`src/rtl/od_line_arbiter.sv`:
```
// od_line_arbiter: grants one requester at a time to hold a shared open-drain line low.
// Define ARB_ROUND_ROBIN_EN for round-robin arbitration instead of lowest-index priority.
module od_line_arbiter #(
    parameter int NREQ      = 4,
    parameter int HOLD_CYC  = 8,
    parameter int GUARD_CYC = 2,
    parameter int IDW       = $clog2(NREQ)
) (
    input  logic            clk,
    input  logic            rst,
    input  logic [NREQ-1:0] req,
    input  logic            err_clr,
    input  logic            line_in,
    output logic [NREQ-1:0] gnt,
    output logic [IDW-1:0]  gnt_id,
    output logic            done,
    output logic            line_oe,
    output logic            busy,
    output logic            ext_low,
    output logic            readback_err
);
    localparam int CMAX = (HOLD_CYC > GUARD_CYC) ? HOLD_CYC : GUARD_CYC;
    localparam int CW   = $clog2(CMAX);

    localparam logic [CW-1:0] HOLD_LD  = CW'(HOLD_CYC - 1);
    localparam logic [CW-1:0] GUARD_LD = CW'(GUARD_CYC - 1);
    // Readback is trusted only once the synchronizer has seen our own drive.
    localparam logic [CW-1:0] CHK_FROM = CW'(HOLD_CYC - 3);

    typedef enum logic [1:0] {
        IDLE,
        DRIVE,
        RELEASE
    } state_t;

    state_t          state;
    state_t          state_d;
    logic [CW-1:0]   cnt;
    logic [CW-1:0]   cnt_d;
    logic            sync1;
    logic            line_s;
    logic [NREQ-1:0] gnt_d;
    logic [IDW-1:0]  gnt_id_d;
    logic [IDW-1:0]  win;
    logic            win_vld;
    logic            done_d;
    logic            err_d;
    logic            grant_go;

    assign win_vld  = |req;
    assign grant_go = (state == IDLE) && win_vld && line_s;

`ifdef ARB_ROUND_ROBIN_EN
    logic [IDW-1:0] last_id;

    always_comb begin
        logic           found;
        logic [IDW-1:0] idx;
        win   = '0;
        found = 1'b0;
        idx   = '0;
        for (int i = 0; i < NREQ; i++) begin
            idx = IDW'((int'(last_id) + 1 + i) % NREQ);
            if (!found && req[idx]) begin
                win   = idx;
                found = 1'b1;
            end
        end
    end

    always_ff @(posedge clk) begin
        if (rst) begin
            last_id <= IDW'(NREQ - 1);
        end else if (grant_go) begin
            last_id <= win;
        end
    end
`else
    always_comb begin
        win = '0;
        for (int i = NREQ - 1; i >= 0; i--) begin
            if (req[i]) begin
                win = IDW'(i);
            end
        end
    end
`endif

    always_comb begin
        state_d  = state;
        cnt_d    = cnt;
        gnt_d    = gnt;
        gnt_id_d = gnt_id;
        done_d   = 1'b0;
        err_d    = readback_err && !err_clr;
        unique case (state)
            IDLE: begin
                if (grant_go) begin
                    state_d  = DRIVE;
                    cnt_d    = HOLD_LD;
                    gnt_d    = NREQ'(1) << win;
                    gnt_id_d = win;
                end
            end
            DRIVE: begin
                if (line_s && (cnt <= CHK_FROM)) begin
                    err_d = 1'b1;
                end
                if ((cnt == '0) || !req[gnt_id]) begin
                    state_d = RELEASE;
                    cnt_d   = GUARD_LD;
                    gnt_d   = '0;
                    done_d  = 1'b1;
                end else begin
                    cnt_d = cnt - 1'b1;
                end
            end
            RELEASE: begin
                if (cnt == '0) begin
                    state_d = IDLE;
                end else begin
                    cnt_d = cnt - 1'b1;
                end
            end
            default: begin
                state_d = IDLE;
            end
        endcase
    end

    always_ff @(posedge clk) begin
        if (rst) begin
            state        <= IDLE;
            cnt          <= '0;
            sync1        <= 1'b1;
            line_s       <= 1'b1;
            gnt          <= '0;
            gnt_id       <= '0;
            done         <= 1'b0;
            ext_low      <= 1'b0;
            readback_err <= 1'b0;
        end else begin
            state        <= state_d;
            cnt          <= cnt_d;
            sync1        <= line_in;
            line_s       <= sync1;
            gnt          <= gnt_d;
            gnt_id       <= gnt_id_d;
            done         <= done_d;
            ext_low      <= (state == IDLE) && !line_s;
            readback_err <= err_d;
        end
    end

    assign line_oe = (state == DRIVE);
    assign busy    = (state != IDLE);

endmodule

```
`config.mk`:
```
export PLATFORM = asap7
export DESIGN_NAME = od_line_arbiter
export DESIGN_NICKNAME = d
export VERILOG_FILES = /design/src/rtl/od_line_arbiter.sv
export SDC_FILE = /design/constraint.sdc
export NUM_CORES = 1
export LEC_CHECK = 0
export BUFFER_PORTS_ARGS = -buffer_cell BUFx2_ASAP7_75t_R
export CORE_MARGIN = 0.75
export CORE_UTILIZATION = 50
export CORNER = BC
export DETAILED_ROUTE_END_ITERATION = 16
export PLACE_DENSITY = 0.74
export SYNTH_ARGS = -nofsm -noshare
export SYNTH_HDL_FRONTEND = slang
export SYNTH_SLANG_ARGS = --single-unit
```
`constraint.sdc`:
```
# times in ps, capacitances in fF
create_clock -name clk -period 450 [get_ports clk]
set_clock_uncertainty 5 [all_clocks]
set_input_delay 67.5 -clock clk [delete_from_list [all_inputs] [get_ports clk]]
set_output_delay 67.5 -clock clk [all_outputs]
set_load 1 [all_outputs]
```
==> metrics.txt, run 1 <==
Routed WL roughly 220 um; Gate Count Post-Synth about 110; Final Net Count between 100 and 150; gpl congestion a little under 0.5; clock transition at the registers of the reported paths ~20 ps; final period utilization 0.534; Die Area around 43 um^2; num rows 18; sequential element share of the synthesized area 0.366; routed vias/inst ~5.9; vias in the first global route approximately 940; grt ovf 0; unrepaired setup endpoints after global routing false; HP Class reg2reg; Hold Crit Start sync1; class of the most critical setup path reg2out; main combinational cell family by area after synthesis simple AND/OR/NAND/NOR gates; Leak between 0.008 and 0.009 uW; post-synth top area share 0.366; Port Buffers 18; Die X about 6.5 um; DR DRC count 0; DP Wirelength roughly 170 um; Worst Hold Path EP line_s; Max Buffers Root-to-Sink 2; Final Non-Filler Cells approximately 160; FF/Latch Area between 4 and 5 um^2; total core area 24.4 um^2; xor-xnor portion of the synthesized cell area 0; H-tree Lvls 1; Compound-Gate Fraction of Synth Area 0.249; crit start category flop; DR vias roughly 950; number of I/O pins 19; Slew Limit Fails 0; relative slew slack 0.817; area leader, netlist DFFHQNx1; Worst Reg-to-Reg Cells 5; gr usage total 0.0712; YS warnings 1; worst skew pair latency approximately 32 ps; diode count 0; Reg2Reg Setup Slack 253 ps; Top FF cell, synth DFFHQNx1; area of the multi-input gates a little over 7 um^2; Final Setup Violations 0; Seq pwr share 0.417; share of cells above drive strength 1 0.397; CP required approximately 380 ps; delay of the slowest critical-path stage 57 ps; final instance area about 15 um^2; FF-to-FF End gnt[2]; # fillers around 140; CP max stage cell DFFHQNx1; CTS Hold Bufs 0; ys async rst share 0; f_max about 4.2 GHz; status finished, final reports clean; Final Util 0.625; Netlist cell types 22; pwr dens ~14000 nW/um^2; Num CTS Buffers 3; Setup Fix Bufs, Post-CTS 0; max-cap violations 0; top post-synthesis cells by count INVx1 (20), DFFHQNx1 (16), NAND2x1 (9), OA21x2 (9), NOR2x1 (8); post-route setup slack roughly 210 ps; Root Driver BUFx2; Iteration-0 DRC Markers 23; final setup TNS 0 ps; antenna-violating nets left 0; Placed Area about 15 um^2; Switching Power around 80 uW; fraction of power spent switching nets 0.383; Peak supply drop around 4.2 mV; hold depth 1; largest net degree at the start of global routing 11; most common cell in the netlist INVx1; Setup crit end kind output port; Final Critical Period 240 ps; average wire per standard cell between 1 and 1.5 um; CTS sink cnt 16; placed cell count around 160; Post-Syn Area approximately 13 um^2; clock network power share 0.124; top cells by area, synth DFFHQNx1 (37%), OA21x2 (7.2%), INVx1 (6.9%); arrival time worst endpoint approximately 170 ps; first-pass GRT wire length 378 um; effective utilization at floorplan 0.522; CTS tree built; Mapped Nets roughly 110; critical path fanouts, max 9; Worst-Margin Slew roughly 59 ps; Comb power frac 0.459; post-synthesis adder-cell area fraction 0; 1st-pass router iterations 2; syn avg cell area 0.120 um^2; Pint between 100 and 150 uW; simple-gate share of the synthesized area 0.305; Fin. Hold Viols 0; Cell Chain, Critical Path INVx2 -> NAND2x2 -> INVx1 -> BUFx2; RR Startpoint state[0]; Seq cells post-synth 16; DIE HEIGHT ~6.5 um; layout overhead on the synthesized area 19.7%; post-CTS sizing 0; Place WS between 200 and 250 ps
## metal layers
metal  wire, um  global-route usage
M7            0                   0
M6            0                   0
M5            7              0.0314
M4           24              0.0282
M3          107               0.142
M2           85               0.145
## cell usage in the layout, fill, tap and decap left out, drive strengths merged, types with 2 or more instances in the layout
cell type / n
BUF: 21
INV: 21
DFFHQN: 16
NAND2: 10
OA21: 9
NOR2: 8
OA211: 6
AND3: 6
AND2: 5
OR3: 4
AOI211: 3
OR2: 3
AOI21: 3
OR4: 2
AO21: 2
AND4: 2
AND5: 2
OAI22: 2
## cell type report
type                            instances  area share
Clock buffer                            3      0.0143
Tap cell                               36      0.0688
Timing Repair Buffer                   18      0.0860
Multi-Input combinational cell         68       0.464
Inverter                               21      0.0612
Sequential cell                        16       0.306
## how the worst max path moves through the flow
stage | endpoint | slack [ps] | from | cells after the start
after floorplan | gnt[2] | 250 | req[0] | 5
after global placement | gnt[2] | 230 | req[2] | 6
after detailed placement | gnt[2] | 229 | req[2] | 6
after CTS | line_oe | 211 | state[0] | 4
after global routing | line_oe | 204 | state[0] | 4
final | line_oe | 210 | state[0] | 4
## power by group through the flow
| stage | combinational [uW] | sequential (uW) | clock, uW |
|---|---|---|---|
| 3_3_place_gp | 94.4 | 88.7 | 0 |
| 4_1_cts | 95.7 | 86.6 | 26.2 |
| 6_report | 95.5 | 86.8 | 25.8 |
| 3_5_place_dp | 95.2 | 88.7 | 0 |
| 5_1_grt | 100 | 87.6 | 28.1 |
| 2_1_floorplan | 79.8 | 87.1 | 0 |
## registers in the layout, indices dropped and copies added (netlist names)
name	flops
gnt	4
cnt	3
gnt_id	2
state	2
done	1
ext_low	1
line_s	1
readback_err	1
sync1	1
## worst max-delay path: cells and delay by family, from the launching register on
| kind | cells | cell delay (ps) |
|---|---|---|
| buffers and inverters | 3 | 57 |
| DFF | 1 | 57 |
| and+or+nand+nor | 1 | 21 |
## through the flow
step	hold slack (ps)	total power, uW
after global placement	25.6	183
final	24.6	208
after detailed placement	26.3	184
after global routing	27.1	216
after floorplan	25.4	167
after CTS	25.4	208
## cells by family (layout without fill, tap and decap cells)
family                 after synthesis  count (layout)
AOI/OAI and AO/OA                   26              26
buffers and inverters               22              42
and+or+nand+nor                     42              42
DFF                                 16              16
Power figures use the tool's default switching activity.
==> inputs of run 2 (changes only) <==
clock period = 252 ps   (was 450 ps; I/O delays follow)
==> run 2 against run 1 <==
Effect of this change:
- worst setup slack worse by 170 ps
- count of clock-buffer cells in the layout is 1 higher
- first-iteration DRC count decreased by 35%
- non-clock buffer count is the same
- critical endpoint unchanged
==> metrics.txt, run 2 (synthesized netlist as in run 1, its figures left out) <==
status finished, final reports clean; arrival time worst endpoint 167 ps (about the same); CP max stage cell DFFHQNx1; RR Startpoint state[0]; CTS Hold Bufs 0 (unchanged); CP delay by family, top flip-flops; Final Setup Violations 0 (unchanged); diode count 0 (unchanged); area of the multi-input gates 7.07 um^2 (unchanged); share of cells above drive strength 1 0.402 (+0.00475); DIE HEIGHT 6.55 um (unchanged); commonest non-fill, non-tap cells in the layout BUFx2 (21), INVx1 (20), DFFHQNx1 (16), NAND2x1 (9), OA21x2 (9); vias in the first global route 941 (+0.21%); placed cell count 159 (unchanged); Num CTS Buffers 3 (unchanged); number of flip-flops in the largest register 4 (unchanged); Die Area 42.9 um^2 (unchanged); Slew Limit Fails 0 (unchanged); Root Driver BUFx2; CP bufs+invs 3 (unchanged); Largest regs gnt (4), cnt (3); grt ovf 0 (unchanged); CP required 209 ps (-168 ps); CTS tree built; DP Wirelength 168 um (-1.4%); layout overhead on the synthesized area 20.6%; post-route setup slack 41.8 ps (-168 ps); Max Buffers Root-to-Sink 2 (unchanged); Leak 0.00881 uW (+1.0%); hold depth 2 (+1); effective utilization at floorplan 0.522 (unchanged); Reg2Reg Setup Slack 55 ps (-198 ps); commonest non-fill, non-tap cell in the layout BUFx2; Final Util 0.630 (+0.00478); first-pass GRT wire length 393 um (+4.0%); Iteration-0 DRC Markers 15 (-35%); class of the most critical setup path reg2out; Peak supply drop 7.57 mV (+81%); Critical Path Stages 4 (unchanged); num rows 18 (unchanged); Setup crit end kind output port; # fillers 158 (+14%); gpl congestion 0.479 (-1.6%); delay of the slowest critical-path stage 57 ps (about the same); final setup TNS 0 ps (unchanged); FF-to-FF End gnt[2]; Routed WL 218 um (-2.7%); crit start category flop; Final Critical Period approximately 210 ps; Port Buffers 18 (unchanged); Worst Hold Path EP sync1; Top reg by flops gnt; f_max 4.76 GHz; Die X 6.55 um (unchanged); Place WS 54.4 ps (-174 ps); final period utilization 0.834; average wire per standard cell 1.34 um (-3.3%); relative slew slack 0.817 (about the same); FF/Latch Area 4.67 um^2 (unchanged); Fin. Hold Viols 0 (unchanged); gr usage total 0.0723 (+0.00115); max-cap violations 0 (unchanged); clock transition at the registers of the reported paths 22 ps (+2 ps); pwr dens 24800 nW/um^2 (+82%); Cell Chain, Critical Path INVx2 -> NAND2x2 -> INVx1 -> BUFx2; Worst Reg-to-Reg Cells 5 (unchanged); number of I/O pins 19 (unchanged); worst skew pair latency 33 ps (about the same); antenna-violating nets left 0 (unchanged); CTS sink cnt 16 (unchanged); largest net degree at the start of global routing 11 (unchanged); H-tree Lvls 1 (unchanged); 1st-pass router iterations 2 (unchanged); Final Net Count 136 (unchanged); Setup Fix Bufs, Post-CTS 0 (unchanged); Final Non-Filler Cells 163 (+0.62%); Hold Crit Start line_in; total core area 24.4 um^2 (unchanged); routed vias/inst 6.01 (+2.1%); post-CTS sizing 0 (unchanged); HP Class in2reg; DR vias 980 (+2.7%); unrepaired setup endpoints after global routing false; critical path fanouts, max 9 (unchanged); Worst-Margin Slew 58.4 ps (-0.168 ps); DR DRC count 0 (unchanged)
## run 2: cell count changes in the layout (fill, tap and decap cells not counted), sizes merged
| cell | previous run | this run |
|---|---|---|
| BUF | 21 | 22 |
## run 2: per-stage QoR
step	power [uW]	instance area (um^2)	hold slack, ps
2_1_floorplan	298	12.7	25.4
3_3_place_gp	327	15.0	25.9
3_5_place_dp	327	15.0	26.6
4_1_cts	383	15.4	11.5
5_1_grt	397	15.4	9.77
6_report	382	15.4	11.3
## run 2: layer usage
layer,global-route usage,part of all wire,wire [um]
M7,0,0,0
M6,0,0,0
M5,0.0293,0.037,8
M4,0.0272,0.11,24
M3,0.132,0.46,101
M2,0.167,0.38,83
## run 2: final cells by class
cell class	instances	share of cell area
Tap cell	36	0.0683
Inverter	21	0.0607
Clock buffer	4	0.0218
Timing Repair Buffer	18	0.0854
Multi-Input combinational cell	68	0.460
Sequential cell	16	0.304
## run 2: how the worst max path moves through the flow
stage,from,end
floorplan,state[0],gnt[2]
global placement,state[0],gnt[2]
detailed placement,state[0],gnt[2]
CTS,state[0],line_oe
global route,state[0],line_oe
finish,state[0],line_oe
## run 2: power by group
group	total (uW)	switching, uW	internal (uW)
sequential	154	25.6	129
clock	57.8	32.1	25.7
combinational	170	85.5	84.1
total	382	143	238
==> inputs of run 3 (changes only) <==
CORE_UTILIZATION = 49   (was 50)
PLACE_DENSITY = 0.76   (was 0.74)
clock period = 180 ps   (was 252 ps; I/O delays follow)
==> run 3 against run 2 <==
Effect of this change:
- utilization is 6.5 points higher
- worst setup slack worse by 39 ps
- sequential power is 32% higher
- routed wire length is 6.9% higher
- sequential share of layout area is 3.1 points lower
- critical path depth stayed put
- via count is 5.0% higher
- first-iteration DRC count is 87% lower
- worst hold slack worse by 10 ps
- critical endpoint is now busy
- global-route usage is 0.13 points higher
- count of clock-buffer cells in the layout stayed put
- cell count is 11% higher
==> metrics.txt, run 3 (synthesized netlist as in run 1, its figures left out) <==
Num CTS Buffers 3 (unchanged); final period utilization 0.982; Worst Reg-to-Reg Cells 6 (+1); relative slew slack 0.821 (+0.00338); clock transition at the registers of the reported paths 23 ps (about the same); CTS sink cnt 16 (unchanged); max-cap violations 0 (unchanged); effective utilization at floorplan 0.517 (-0.00555); Leak 0.0107 uW (+21%); Final Net Count 154 (+13%); Final Setup Violations 0 (unchanged); Comb power frac 0.543 (+0.099); Reg2Reg Setup Slack 3 ps (-52 ps); largest net degree at the start of global routing 11 (unchanged); total core area 24.7 um^2 (+1.1%); CTS tree built; Fin. Hold Viols 0 (unchanged); DP Wirelength 181 um (+8.0%); Routed WL 233 um (+6.9%); commonest non-fill, non-tap cells in the layout BUFx2 (22), INVx1 (20), BUFx3 (17), DFFHQNx1 (15); arrival time worst endpoint 145 ps (-23 ps); global routing's busiest layer M2; Final Util 0.695 (+0.0654); M3 Wirelength 113 um (+12%); Peak supply drop 11.8 mV (+56%); Die Area 43.5 um^2 (+1.6%); M4 WL 23 um (-4.2%); hold slack 1.25 ps (-10.1 ps); pwr dens 35300 nW/um^2 (+42%); Die X 6.60 um (+0.78%); vias in the first global route 1003 (+6.6%); DIE HEIGHT 6.60 um (+0.78%); Worst-Margin Slew 57.3 ps (-1.08 ps); hold depth 2 (unchanged); routing usage on M2 0.158 (-0.00906); average wire per standard cell 1.29 um (-3.7%); Seq pwr share 0.335 (-0.069); Setup crit end kind output port; worst skew pair latency 33 ps (about the same); Slew Limit Fails 0 (unchanged); grt ovf 0 (unchanged); Root Driver BUFx2; Iteration-0 DRC Markers 2 (-13); Placed Area 16.5 um^2 (+10%); CP required 148 ps (-61 ps); FF-to-FF End gnt[2]; Final Critical Period about 180 ps; unrepaired setup endpoints after global routing true; gr usage total 0.0737 (+0.00132); Pint 388 uW (+63%); first-pass GRT wire length 401 um (+2.0%); 1st-pass router iterations 2 (unchanged); Port Buffers 18 (unchanged); RR Startpoint state[0]; share of cells above drive strength 1 0.483 (+0.0812); DRT M2 WL 88 um (+6.0%); gpl congestion 0.479 (-0.15%); layout overhead on the synthesized area 34.6%; critical path fanouts, max 5 (-4); fraction of power spent switching nets 0.359 (-0.0162); DR vias 1029 (+5.0%); HP Class in2reg; crit path from state[0]; H-tree Lvls 1 (unchanged); clock network power share 0.122 (-0.029); commonest non-fill, non-tap cell in the layout BUFx2; num rows 18 (unchanged); diode count 0 (unchanged); Largest regs gnt (4), cnt (3); Worst Hold Path EP gnt_id[1]; number of flip-flops in the largest register 4 (unchanged); grt M3 use 0.145 (+0.0134); CTS Hold Bufs 0 (unchanged); number of I/O pins 19 (unchanged); Hold Crit Start rst; post-route setup slack 3.18 ps (-38.6 ps); Top reg by flops gnt; class of the most critical setup path reg2out; M4 usage 0.0279 (+0.000726); crit start category flop; Switching Power 217 uW (+52%); Place WS -0.215 ps (-54.6 ps); DR DRC count 0 (unchanged); f_max approximately 5.7 GHz; antenna-violating nets left 0 (unchanged); final instance area 17.1 um^2 (+12%); status finished, final reports clean; Max Buffers Root-to-Sink 2 (unchanged); routed vias/inst 5.69 (-5.4%)
==> run 3: cell type report <==
cell class / count / area, um^2
Sequential cell: 16 / 4.68
Fill cell: 140 / 7.52
Tap cell: 36 / 1.05
Multi-Input combinational cell: 68 / 7.23
Clock buffer: 4 / 0.292
Inverter: 21 / 0.948
Timing Repair Buffer: 36 / 2.95
==> run 3: layer usage <==
metal  vias up  share of wire
M3          52           0.48
M7           -              0
M4          12          0.099
M6           0              0
M5           0          0.030
M2         530           0.38
M1         435              -
==> run 3: through the flow <==
step	std cells	total power [uW]	setup TNS, ps
6_report	181	606	0
5_1_grt	181	626	-0.976
4_1_cts	180	602	0
3_5_place_dp	174	525	-0.215
3_3_place_gp	174	523	0
2_1_floorplan	106	424	-4.90
==> run 3: power by group through the flow <==
stage	clock network (uW)	registers (uW)	logic, uW
2_1_floorplan	0	221	204
3_3_place_gp	0	209	314
3_5_place_dp	0	209	315
4_1_cts	74.0	203	324
5_1_grt	78.3	205	343
6_report	73.9	203	329
==> run 3: how the worst max path moves through the flow <==
stage	to	slack, ps	depth (start not counted)
2_1_floorplan	gnt[2]	-4	5
3_3_place_gp	gnt[0]	2	7
3_5_place_dp	gnt[3]	-0.2	7
4_1_cts	line_oe	4	5
5_1_grt	busy	-1	4
6_report	busy	3	4
==> run 3: worst max-delay path: stages (launching register included) <==
cell and delay (ps):
DFFHQNx2 50, BUFx3 20, AND2x2 20, INVx1 8, BUFx2 13
==> run 3: repair_timing <==
| action | 4_1_cts | 5_1_grt |
|---|---|---|
| pin swaps | 1 | 1 |
| gates resized for setup | 0 | 1 |
| setup buffers | 2 | 1 |
| setup endpoints to repair | 1 | 4 |
